**src/rtl/encoder_pass_sched_pkg.sv**
```systemverilog
// Shared definitions for the encoder pass sequencer: state codes, state-bank
// geometry and the read-address mapping used by every function unit.
package encoder_pass_sched_pkg;

  localparam int ADDR_W = 6;
  localparam int LINES  = 2 ** ADDR_W;

  typedef logic [2:0] state_t;

  localparam state_t S_IDLE   = 3'd0;
  localparam state_t S_LAUNCH = 3'd1;
  localparam state_t S_WAIT   = 3'd2;
  localparam state_t S_SWAP   = 3'd3;
  localparam state_t S_FINISH = 3'd4;

  // Units present the line they are about to produce; the source line is one
  // behind, wrapping so that line 0 reads the last line of the bank.
  function automatic logic [ADDR_W-1:0] rd_addr_of(input logic [ADDR_W-1:0] cnt);
    return cnt - ADDR_W'(1);
  endfunction

endpackage

```
**src/rtl/encoder_pass_sched_watchdog.sv**
```systemverilog
// Per-pass watchdog: counts enabled cycles since the last clear and flags
// expiry once the count has reached TIMEOUT.
module pass_watchdog #(
  parameter int TIMEOUT = 255
) (
  input  logic clk,
  input  logic rst,
  input  logic clr,
  input  logic en,
  output logic expired
);

  localparam int WD_W = $clog2(TIMEOUT + 1);

  logic [WD_W-1:0] cnt_q, cnt_d;

  // Next count: clear wins, otherwise count up while enabled and hold at TIMEOUT.
  always_comb begin
    cnt_d = cnt_q;
    if (clr) begin
      cnt_d = '0;
    end else if (en && (cnt_q != WD_W'(TIMEOUT))) begin
      cnt_d = cnt_q + WD_W'(1);
    end
  end

  // Counter register.
  always_ff @(posedge clk or negedge rst) begin
    if (!rst) cnt_q <= '0;
    else      cnt_q <= cnt_d;
  end

  assign expired = en && (cnt_q == WD_W'(TIMEOUT));

endmodule

```
**src/rtl/encoder_pass_sched.sv**
```systemverilog
// Sequencer running NUM_FUNCS encoder units for NUM_ROUNDS rounds over a
// ping-pong pair of state banks, with per-pass line-count and watchdog checks.
//
//   state  | meaning
//   IDLE   | waiting for a rising start edge
//   LAUNCH | one-cycle fu_start to unit `step`, pass counters cleared
//   WAIT   | unit running; writes counted, watchdog running
//   SWAP   | pass accepted; flip banks and advance step/round
//   FINISH | one-cycle done pulse, result bank published
module encoder_pass_sched
  import encoder_pass_sched_pkg::*;
#(
  parameter int NUM_FUNCS  = 3,
  parameter int NUM_ROUNDS = 2,
  parameter int FSEL_W     = 2,
  parameter int TIMEOUT    = 255
) (
  input  logic              clk,
  input  logic              rst,
  input  logic              start,
  output logic              done,
  output logic              busy,
  output logic              error,
  output logic [FSEL_W-1:0] fu_sel,
  output logic              fu_start,
  input  logic              fu_done,
  input  logic [ADDR_W-1:0] fu_cnt,
  input  logic              fu_wr_en,
  output logic              rd_bank,
  output logic [ADDR_W-1:0] rd_addr,
  output logic              wr_bank,
  output logic [ADDR_W-1:0] wr_addr,
  output logic              mem_we,
  output logic              result_bank
);

  localparam int CNT_W = ADDR_W + 1;
  localparam int RND_W = (NUM_ROUNDS > 1) ? $clog2(NUM_ROUNDS) : 1;
  localparam logic [CNT_W-1:0]  CNT_SAT    = CNT_W'(LINES + 1);
  localparam logic [CNT_W-1:0]  CNT_FULL   = CNT_W'(LINES);
  localparam logic [FSEL_W-1:0] LAST_STEP  = FSEL_W'(NUM_FUNCS - 1);
  localparam logic [RND_W-1:0]  LAST_ROUND = RND_W'(NUM_ROUNDS - 1);

  state_t            state_q, state_d;
  logic              start_q, start_d;
  logic [FSEL_W-1:0] step_q, step_d;
  logic [RND_W-1:0]  round_q, round_d;
  logic              rd_bank_q, rd_bank_d;
  logic              result_bank_q, result_bank_d;
  logic              error_q, error_d;
  logic [ADDR_W-1:0] wr_addr_q, wr_addr_d;
  logic [CNT_W-1:0]  wr_cnt_q, wr_cnt_d;
  logic              wd_expired;

  pass_watchdog #(.TIMEOUT(TIMEOUT)) u_watchdog (
    .clk     (clk),
    .rst     (rst),
    .clr     (state_q == S_LAUNCH),
    .en      (state_q == S_WAIT),
    .expired (wd_expired)
  );

  // Sequencer next-state and datapath updates.
  always_comb begin
    state_d       = state_q;
    start_d       = start;
    step_d        = step_q;
    round_d       = round_q;
    rd_bank_d     = rd_bank_q;
    result_bank_d = result_bank_q;
    error_d       = error_q;
    wr_addr_d     = wr_addr_q;
    wr_cnt_d      = wr_cnt_q;
    case (state_q)
      S_IDLE: begin
        if (start && !start_q) begin
          error_d   = 1'b0;
          step_d    = '0;
          round_d   = '0;
          rd_bank_d = 1'b0;
          state_d   = S_LAUNCH;
        end
      end
      S_LAUNCH: begin
        wr_addr_d = '0;
        wr_cnt_d  = '0;
        state_d   = S_WAIT;
      end
      S_WAIT: begin
        if (fu_wr_en) begin
          wr_addr_d = wr_addr_q + ADDR_W'(1);
          if (wr_cnt_q != CNT_SAT) wr_cnt_d = wr_cnt_q + CNT_W'(1);
        end
        // A write in the completion cycle is already folded into wr_cnt_d.
        if (fu_done) begin
          if (wr_cnt_d != CNT_FULL) begin
            error_d = 1'b1;
            state_d = S_FINISH;
          end else begin
            state_d = S_SWAP;
          end
        end else if (wd_expired) begin
          error_d = 1'b1;
          state_d = S_FINISH;
        end
      end
      S_SWAP: begin
        rd_bank_d = !rd_bank_q;
        if (step_q == LAST_STEP) begin
          step_d  = '0;
          round_d = round_q + RND_W'(1);
          state_d = (round_q == LAST_ROUND) ? S_FINISH : S_LAUNCH;
        end else begin
          step_d  = step_q + FSEL_W'(1);
          state_d = S_LAUNCH;
        end
      end
      S_FINISH: begin
        result_bank_d = rd_bank_q;
        state_d       = S_IDLE;
      end
      default: state_d = S_IDLE;
    endcase
  end

  // Sequencer registers.
  always_ff @(posedge clk or negedge rst) begin
    if (!rst) begin
      state_q       <= S_IDLE;
      start_q       <= 1'b0;
      step_q        <= '0;
      round_q       <= '0;
      rd_bank_q     <= 1'b0;
      result_bank_q <= 1'b0;
      error_q       <= 1'b0;
      wr_addr_q     <= '0;
      wr_cnt_q      <= '0;
    end else begin
      state_q       <= state_d;
      start_q       <= start_d;
      step_q        <= step_d;
      round_q       <= round_d;
      rd_bank_q     <= rd_bank_d;
      result_bank_q <= result_bank_d;
      error_q       <= error_d;
      wr_addr_q     <= wr_addr_d;
      wr_cnt_q      <= wr_cnt_d;
    end
  end

  assign done        = (state_q == S_FINISH);
  assign busy        = (state_q != S_IDLE);
  assign error       = error_q;
  assign fu_sel      = step_q;
  assign fu_start    = (state_q == S_LAUNCH);
  assign rd_bank     = rd_bank_q;
  assign wr_bank     = !rd_bank_q;
  assign rd_addr     = rd_addr_of(fu_cnt);
  assign wr_addr     = wr_addr_q;
  assign mem_we      = fu_wr_en && (state_q == S_WAIT);
  // The final bank is exposed in the done cycle itself, then held.
  assign result_bank = (state_q == S_FINISH) ? rd_bank_q : result_bank_q;

endmodule

```
**config.mk**
```make
export PLATFORM = asap7
export DESIGN_NAME = encoder_pass_sched
export DESIGN_NICKNAME = d
export VERILOG_FILES = /design/src/rtl/encoder_pass_sched_pkg.sv /design/src/rtl/encoder_pass_sched_watchdog.sv /design/src/rtl/encoder_pass_sched.sv
export SDC_FILE = /design/constraint.sdc
export NUM_CORES = 1
export LEC_CHECK = 0
export ABC_AREA = 1
export BUFFER_PORTS_ARGS = -buffer_cell BUFx2_ASAP7_75t_R
export CORE_MARGIN = 1
export CORE_UTILIZATION = 40
export CORNER = BC
export CTS_BUF_LIST = BUFx16f_ASAP7_75t_R
export DETAILED_ROUTE_END_ITERATION = 10
export HOLD_SLACK_MARGIN = 2.0
export PLACE_DENSITY = 0.6
export RECOVER_POWER = 25
export SYNTH_ARGS = -nofsm -noshare
export SYNTH_HDL_FRONTEND = slang
export SYNTH_SLANG_ARGS = --single-unit
```
**constraint.sdc**
```tcl
# times in ps, capacitances in fF
create_clock -name clk -period 180 [get_ports clk]
set_clock_uncertainty 20 [all_clocks]
set_input_delay 36 -clock clk [delete_from_list [all_inputs] [get_ports clk]]
set_output_delay 36 -clock clk [all_outputs]
set_load 1 [all_outputs]
```
==> results of run 1 <==
[worst max-delay path: stages (launching register included)]
cell	delay, ps
DFFASRHQNx1	52
INVx1	16
AND3x4	23
NOR2x1	7
AO21x1	19
BUFx3	14
[through the flow]
stage               cell area [sq um]  hold slack [ps]
floorplan                        30.4           -0.903
global placement                 39.2             18.0
detailed placement               39.2             18.2
CTS                              42.4             3.79
global route                     44.5             3.02
finish                           44.5            0.242
[per-layer routing]
layer	part of all wire (%)	vias to the layer above
M7	0	-
M6	0	0
M5	4.1	0
M4	7.3	25
M3	50	83
M2	38	1203
M1	-	911
[registers in the layout, indices dropped and copies added (netlist names), 2 cells and up]
signal,cells
fu_sel,2
state_q,3
u_watchdog.cnt_q,8
wr_addr,6
wr_cnt_q,7
[worst min-delay path by stage]
stage	startpoint	end	slack, ps
final	rst	u_watchdog.cnt_q[1]	0.2
after floorplan	rst	error	-0.9
after detailed placement	start	start_q	18
after global placement	start	start_q	18
after CTS	rst	u_watchdog.cnt_q[1]	4
after global routing	rst	u_watchdog.cnt_q[1]	3
[kinds of logic after synthesis]
| family | count (synthesis) |
|---|---|
| compound gates | 41 |
| xor+xnor | 9 |
| buf+inv | 43 |
| flops | 31 |
| other cells | 1 |
| simple gates | 82 |
[cell type report]
cell class / instances / area [sq um] / area share, %
Sequential cell: 31 / 11.8 / 26.4
Timing Repair Buffer: 108 / 9.84 / 22.1
Clock buffer: 5 / 1.60 / 3.60
Tap cell: 62 / 1.81 / 4.06
Inverter: 40 / 1.91 / 4.29
Clock inverter: 3 / 0.160 / 0.360
Tie cell: 31 / 1.36 / 3.05
Multi-Input combinational cell: 132 / 16.1 / 36.1
[placed cells by master, fill, tap and decap left out, types with 5 or more instances in the layout]
cell         netlist  final
BUFx3              2     70
INVx1             36     35
DFFASRHQNx1       31     31
TIEHIx1            1     31
BUFx2              0     25
NOR2x1            18     16
NAND2x1           16     15
BUFx6f             1     13
AO21x1             9      9
NOR2x2             7      9
AOI21x1            9      9
NAND2x2            6      7
OA21x2             6      6
XOR2x2             5      5
AND3x1             9      5
INVx2              3      5
AND2x4             2      5
AND2x2             8      5
BUFx16f            0      5
[timing repair]
| action | in CTS | in global routing |
|---|---|---|
| resized for setup | 20 | 25 |
| pin swaps | 15 | 20 |
| endpoints found under the hold margin | 1 | 0 |
| gates cloned | 0 | 0 |
| hold buffers | 2 | 0 |
| setup buffers | 10 | 10 |
| setup endpoints to repair | 31 | 33 |
[report_power, final]
part	switching (mW)	internal (mW)
sequential	0.0776	0.329
combinational	0.565	0.647
clock	0.117	0.257
total	0.760	1.23
==> impl_metrics.json, run 1 <==
{
  "worst_slew_pin_slew_ps": 102,
  "regToRegSetupSlack_ps": -34,
  "tns_ps": -709,
  "nets": 360,
  "grt_use_m2_pct": 13.9,
  "wl_m2_um": 214,
  "die-area_sq_um": 111,
  "violations": "negative setup slack",
  "cts_max_level": 2,
  "p_leak_nw": 27.6,
  "diodes": 0,
  "synth_commonest_cells": "INVx1 (36), DFFASRHQNx1 (31), NOR2x1 (18), NAND2x1 (16)",
  "wl_per_cell_um": 1.35,
  "yosys.area_share.simple_pct": 30.5,
  "fillers": 376,
  "io_pins": 33,
  "syn_avg_cell_area_sq_um": 0.140,
  "die_w_um": 10.5,
  "overflow": 0,
  "cts.sinks": 31,
  "initial_core_util_pct": 41.0,
  "clkTransAtPathRegs_ps": 8,
  "post-route-drc-count": 0,
  "rsz0062_at_grt": "true",
  "grt_pass1_wl_um": 922,
  "grt_pass1_vias": 2167,
  "synth.top_cell.area_share_pct": 40.4,
  "power_mw": 1.99,
  "power_density_mw_per_mm2": 44700,
  "vias": 2222,
  "cts_root_buf": "BUFx16f",
  "synth_top_area_cell": "DFFASRHQNx1",
  "area_growth_pct": 53.2,
  "cp-endpoint": "result_bank",
  "finalCritPeriodShare_pct": 122,
  "peakVddDrop_mv": 12.9,
  "ys_seq_elements": 31,
  "wirelength_um": 558,
  "fin_util_pct": 62.7,
  "place_inst": 382,
  "worstSetupStartpoint": "state_q[2]",
  "worstPathMaxFanout": 4,
  "ant_nets": 0,
  "hold_path_class": "in -> async",
  "endpoint_kind": "primary output",
  "synth_compound_area_share_pct": 16.5,
  "core_sq_um": 71.0,
  "ys_seq_area_share_pct": 40.4,
  "drv_cap": 0,
  "grt_max_degree": 32,
  "die_y_um": 10.5,
  "cts_buffer_depth": 2,
  "dp_slack_ps": -22.4,
  "synth-async-reset-ratio_pct": 100,
  "wl_m3_um": 278,
  "status": "finished with violations",
  "grtUsageTotal_pct": 6.45,
  "via_per_inst": 5.39,
  "synth_flop_cell": "DFFASRHQNx1",
  "clkLatencyLatePin_ps": 31,
  "drt_iter0_drc": 21,
  "synth_warnings": 1,
  "wl_m4_um": 41,
  "timing.rr.start": "state_q[0]",
  "routabilityCongestion": 0.547,
  "r2r_cells": 8,
  "synth.most_common_cell": "INVx1",
  "grt_use_m3_pct": 12.9,
  "stdcell_count": 412,
  "rr_endpoint": "u_watchdog.cnt_q[4]",
  "setup_slack_ps": -39.6,
  "grt.busiest_layer": "M2",
  "critPathArrivalTime_ps": 164,
  "port_buffers": 32,
  "num_rows": 31,
  "critPathKind": "reg -> out",
  "syn_area_sq_um": 29.1,
  "m4_usage_pct": 2.65,
  "setup_viol": 34,
  "synth_fa_ha_area_share_pct": 0,
  "drv_slew": 0,
  "synth_comb_area_leader": "simple AND/OR/NAND/NOR gates",
  "final.min_clock_period_ps": 220,
  "syn_inst": 207,
  "finalHoldViolCount": 0,
  "cts_tree": "done",
  "synth_xor_area_share_pct": 5.02,
  "synth_area_leaders": "DFFASRHQNx1 (40%), INVx1 (5.4%), NOR2x1 (5.4%)",
  "fmax_mhz": 4550,
  "hpwl_um": 421,
  "ys_types": 34,
  "cp.required_ps": 124,
  "drive_gt1_share_pct": 49.7,
  "relSlewSlack_pct": 68.0,
  "dr.pass1.iters": 3,
  "crit_path_start_kind": "register",
  "cts_made_buffers": 5
}
Note: power is estimated with default switching activity, not from simulation.
==> run 2, diff against run 1 <==
--- a/config.mk
+++ b/config.mk
@@ -15,6 +15,7 @@
 export HOLD_SLACK_MARGIN = 2.0
 export PLACE_DENSITY = 0.6
 export RECOVER_POWER = 25
+export SETUP_SLACK_MARGIN = 5.0
 export SYNTH_ARGS = -nofsm -noshare
 export SYNTH_HDL_FRONTEND = slang
 export SYNTH_SLANG_ARGS = --single-unit
==> run 2 against run 1 <==
The flow still finishes with violations (negative setup slack). Global-route usage about the same. First-iteration DRC count fell by 33%. Non-clock buffer count fell by 5. Power down 2.9%. Combinational power decreased by 4%. Critical path depth is 1 higher. Die area did not move. Routed wire length shrank 1.8%. Largest cell class unchanged.
==> impl_metrics.json, run 2 (synthesized netlist as in run 1, its figures left out) <==
{
  "status": "finished with violations",
  "violations": "negative setup slack",
  "post-route-drc-count": 0,
  "multi_input_area_sq_um": 15.7,
  "diodes": 0,
  "crit_path_start_kind": "register",
  "hold_path_class": "in -> async",
  "fmax_mhz": 4660,
  "dr.pass1.iters": 3,
  "cts_root_buf": "BUFx16f",
  "nets": 355,
  "port_buffers": 32,
  "io_pins": 33,
  "finalCritPeriodShare_pct": 119,
  "worst_slew_pin_slew_ps": 101,
  "grt_pass1_vias": 2192,
  "clkLatencyLatePin_ps": 31,
  "dp_slack_ps": -23.8,
  "area_growth_pct": 49.9,
  "drive_gt1_share_pct": 49.0,
  "largest_register": "u_watchdog.cnt_q",
  "place_inst": 383,
  "fin_util_pct": 61.4,
  "cts_max_level": 2,
  "power_density_mw_per_mm2": 44400,
  "die_y_um": 10.5,
  "whs_ps": 1.49,
  "final_common_cell": "BUFx3",
  "grt_pass1_wl_um": 925,
  "grtUsageTotal_pct": 6.47,
  "endpoint_kind": "primary output",
  "cts_made_buffers": 5,
  "drt_iter0_drc": 14,
  "cp.required_ps": 124,
  "grt_max_degree": 32,
  "power_mw": 1.94,
  "routabilityCongestion": 0.548,
  "finalHoldViolCount": 0,
  "p_leak_nw": 26.4,
  "overflow": 0,
  "ff_latch_area_sq_um": 11.8,
  "drv_slew": 0,
  "setup_viol": 34,
  "stdcell_count": 407,
  "die-area_sq_um": 111,
  "relSlewSlack_pct": 68.6,
  "final.min_clock_period_ps": 215,
  "cts_tree": "done",
  "via_per_inst": 5.48,
  "vias": 2231,
  "final_cell_mix": "BUFx3 (68), INVx1 (33), DFFASRHQNx1 (31), TIEHIx1 (31), BUFx2 (25)",
  "fillers": 376,
  "peakVddDrop_mv": 11.1,
  "critPathKind": "reg -> out",
  "ant_nets": 0,
  "core_sq_um": 71.0,
  "cts_buffer_depth": 2,
  "clkTransAtPathRegs_ps": 7,
  "wl_per_cell_um": 1.35,
  "die_w_um": 10.5,
  "initial_core_util_pct": 41.0,
  "wirelength_um": 548,
  "largest_reg_flops": 8,
  "cts.sinks": 31,
  "num_rows": 31,
  "setup_slack_ps": -34.7,
  "critPathArrivalTime_ps": 159,
  "drv_cap": 0,
  "rsz0062_at_grt": "true",
  "worstPathMaxFanout": 3,
  "hpwl_um": 433
}
## run 2: final cells by class
cell class | count | area share (%)
multi-input combinational | 132 | 36.1
sequential | 31 | 27.0
timing repair buffer | 103 | 21.2
inverter | 40 | 4.48
tap | 62 | 4.15
clock buffer | 5 | 3.68
tie | 31 | 3.11
clock inverter | 3 | 0.335
## run 2: repair_timing
item	4_1_cts	5_1_grt
pin swaps	21	18
setup endpoints to repair	34	37
endpoints found under the hold margin	1	0
resized for setup	28	9
hold buffers	2	0
setup buffers	8	8
gates cloned	0	0
## run 2: where the power goes
part | internal (mW) | switching, mW | total [mW] | leakage [nW]
logic | 0.610 | 0.548 | 1.16 | 21.4
registers | 0.329 | 0.0752 | 0.404 | 3.30
clock network | 0.256 | 0.117 | 0.373 | 1.70
## run 2: stage by stage
step                cell area [sq um]  TNS, ps
floorplan                        30.4     -411
global placement                 39.2     -277
detailed placement               39.2     -314
CTS                              42.7     -507
global route                     43.6     -794
finish                           43.6     -621
## run 2: worst paths after layout
| path | from | to | slack (ps) | depth (start not counted) |
|---|---|---|---|---|
| min reg2reg | error | error | 21 | 1 |
| max in group asynchronous | rst | wr_cnt_q[0] | 118 | 1 |
| max reg2reg | state_q[2] | u_watchdog.cnt_q[4] | -35 | 8 |
| min | rst | u_watchdog.cnt_q[1] | 1 | 1 |
| max | state_q[2] | result_bank | -35 | 6 |
| min in group clk | start | start_q | 10 | 3 |
## run 2: routing by layer
layer	GRT usage [%]	up-vias	wire (um)
M1	-	900	-
M6	0	0	0
M7	0	-	0
M3	13.2	99	268
M5	2.18	0	21
M4	2.13	25	44
M2	14.0	1207	214
## run 2: worst max-delay path, stage by stage, from the launching register on
cell and delay [ps]:
DFFASRHQNx1 42, BUFx3 19, INVx2 6, AND3x4 20, NOR2x1 7, AO21x1 18, BUFx3 14
==> run 3, diff against run 2 <==
--- a/config.mk
+++ b/config.mk
@@ -7,13 +7,15 @@
 export LEC_CHECK = 0
 export ABC_AREA = 1
 export BUFFER_PORTS_ARGS = -buffer_cell BUFx2_ASAP7_75t_R
+export CELL_PAD_IN_SITES_DETAIL_PLACEMENT = 0
+export CELL_PAD_IN_SITES_GLOBAL_PLACEMENT = 1
 export CORE_MARGIN = 1
 export CORE_UTILIZATION = 40
 export CORNER = BC
 export CTS_BUF_LIST = BUFx16f_ASAP7_75t_R
 export DETAILED_ROUTE_END_ITERATION = 10
 export HOLD_SLACK_MARGIN = 2.0
-export PLACE_DENSITY = 0.6
+export PLACE_DENSITY = 0.7
 export RECOVER_POWER = 25
 export SETUP_SLACK_MARGIN = 5.0
 export SYNTH_ARGS = -nofsm -noshare
==> constraint.sdc (replaced) <==
# times in ps, capacitances in fF
create_clock -name clk -period 270 [get_ports clk]
set_clock_uncertainty 20 [all_clocks]
set_input_delay 54 -clock clk [delete_from_list [all_inputs] [get_ports clk]]
set_output_delay 54 -clock clk [all_outputs]
set_load 1 [all_outputs]
==> run 3 against run 2 <==
Hold slack improved by 0.64 ps. Largest cell class unchanged. Global-route usage decreased by 0.72 points. Power decreased by 48%. Sequential power decreased by 27%. The run now ends clean. Non-clock buffer count decreased by 70. Die area unchanged. Combinational power decreased by 60%. Register-to-register slack improved by 68 ps. First-iteration DRC count increased by 130%. Critical path depth decreased by 3.
==> impl_metrics.json, run 3 (synthesized netlist as in run 1, its figures left out) <==
{
  "finalHoldViolCount": 0,
  "via_per_inst": 5.73,
  "num_rows": 31,
  "worstPathMaxFanout": 9,
  "overflow": 0,
  "drt_iter0_drc": 32,
  "critical-path-top-delay-family": "flip-flops",
  "stdcell_count": 337,
  "p_int_uw": 583,
  "largest_register": "u_watchdog.cnt_q",
  "drive_gt1_share_pct": 32.0,
  "fin_util_pct": 50.8,
  "slowest_stage": "DFFASRHQNx1",
  "switchingPower_uw": 428,
  "timing.rr.start": "state_q[0]",
  "port_buffers": 32,
  "cts_buffer_depth": 2,
  "wirelength_um": 488,
  "place_inst": 329,
  "clkTransAtPathRegs_ps": 9,
  "critPathKind": "reg -> out",
  "power_frac_clock_pct": 24.8,
  "area_growth_pct": 24.0,
  "relSlewSlack_pct": 65.8,
  "seq_power_share_pct": 29.3,
  "peakVddDrop_mv": 5.94,
  "setup_viol": 0,
  "swShare_pct": 42.3,
  "grt_pass1_vias": 1828,
  "io_pins": 33,
  "largest_reg_flops": 8,
  "critPathArrivalTime_ps": 176,
  "ant_nets": 0,
  "crit_path_start_kind": "register",
  "worstHoldPathCells": 1,
  "wl_m3_um": 244,
  "worst_path_largest_cell_delay_ps": 52,
  "die_w_um": 10.5,
  "worst-path-buf-inv": 2,
  "diodes": 0,
  "rr_endpoint": "wr_addr[1]",
  "cts.sinks": 31,
  "r2r_cells": 7,
  "status": "finished clean",
  "wl_m4_um": 33,
  "regToRegSetupSlack_ps": 34,
  "combPwrFrac_pct": 45.9,
  "final_common_cell": "INVx1",
  "hpwl_um": 384,
  "cts_made_buffers": 5,
  "drv_slew": 0,
  "finalCritPeriodShare_pct": 92.7,
  "die-area_sq_um": 111,
  "cts_tree": "done",
  "holdPathEnd": "start_q",
  "cp.required_ps": 196,
  "p_leak_nw": 17.9,
  "wl_m2_um": 181,
  "nets": 285,
  "grt_pass1_wl_um": 805,
  "tns_ps": 0,
  "ctsHoldBuffers": 0,
  "wl_per_cell_um": 1.45,
  "setup_slack_ps": 19.8,
  "cts_resized": 0,
  "fillers": 413,
  "drv_cap": 0,
  "grtUsageTotal_pct": 5.75,
  "hold_path_class": "in -> reg",
  "cts_max_level": 2,
  "power_density_mw_per_mm2": 28000,
  "dp_slack_ps": 38.2,
  "worstHoldStart": "start",
  "core_sq_um": 71.0,
  "routabilityCongestion": 0.533,
  "path_cells": "INVx1 -> AND3x1 -> BUFx2",
  "grt_max_degree": 32,
  "whs_ps": 2.13,
  "endpoint_kind": "primary output",
  "post-route-drc-count": 0,
  "final.min_clock_period_ps": 250,
  "ff_latch_area_sq_um": 11.8,
  "rsz0062_at_grt": "false",
  "cts_root_buf": "BUFx16f",
  "fmax_mhz": 4000,
  "worst_slew_pin_slew_ps": 109,
  "cts_setup_buffers": 0,
  "initial_core_util_pct": 41.0,
  "final_cell_mix": "INVx1 (37), BUFx2 (32), DFFASRHQNx1 (31), TIEHIx1 (31), NOR2x1 (18)",
  "dr.pass1.iters": 3,
  "clkLatencyLatePin_ps": 32,
  "die_y_um": 10.5,
  "multi_input_area_sq_um": 15.1,
  "vias": 1932
}
==> run 3: changes by cell type in the layout (fill, tap and decap cells not counted), sizes merged <==
cell / previous run / this run
BUF: 108 / 38
==> run 3: power by group through the flow <==
stage / combinational (mW) / sequential, mW / clock, mW
6_report: 0.463 / 0.296 / 0.251
3_3_place_gp: 0.466 / 0.298 / 0
2_1_floorplan: 0.397 / 0.284 / 0
4_1_cts: 0.468 / 0.296 / 0.253
5_1_grt: 0.489 / 0.300 / 0.257
3_5_place_dp: 0.467 / 0.298 / 0
==> run 3: worst max path at each step <==
stage	start	end	slack (ps)	depth (start not counted)
after CTS	state_q[0]	fu_start	21	3
final	state_q[0]	fu_start	20	3
after detailed placement	state_q[0]	wr_addr[1]	38	7
after global placement	state_q[0]	wr_addr[1]	39	7
after floorplan	state_q[0]	u_watchdog.cnt_q[4]	62	6
after global routing	state_q[0]	fu_start	17	3
==> run 3: layout make-up <==
type / count / share of cell area, %
clock inverter: 3 / 0.445
multi-input combinational: 132 / 42.0
tap: 62 / 5.01
inverter: 40 / 5.05
clock buffer: 5 / 4.45
tie: 31 / 3.76
timing repair buffer: 33 / 6.71
sequential: 31 / 32.6
==> run 3: per-layer routing <==
layer / track usage [%] / vias to the layer above / share of wire, %
M3: 11.5 / 72 / 50
M1: - / 761 / -
M2: 11.8 / 1070 / 37
M5: 2.64 / 0 / 5.7
M7: 0 / - / 0
M4: 2.24 / 29 / 6.8
M6: 0 / 0 / 0
==> run 3: per-stage QoR <==
step | instance area (sq um) | total power [mW]
finish | 36.1 | 1.01
global route | 36.1 | 1.05
CTS | 36.1 | 1.02
detailed placement | 34.3 | 0.764
global placement | 34.3 | 0.764
floorplan | 30.4 | 0.681
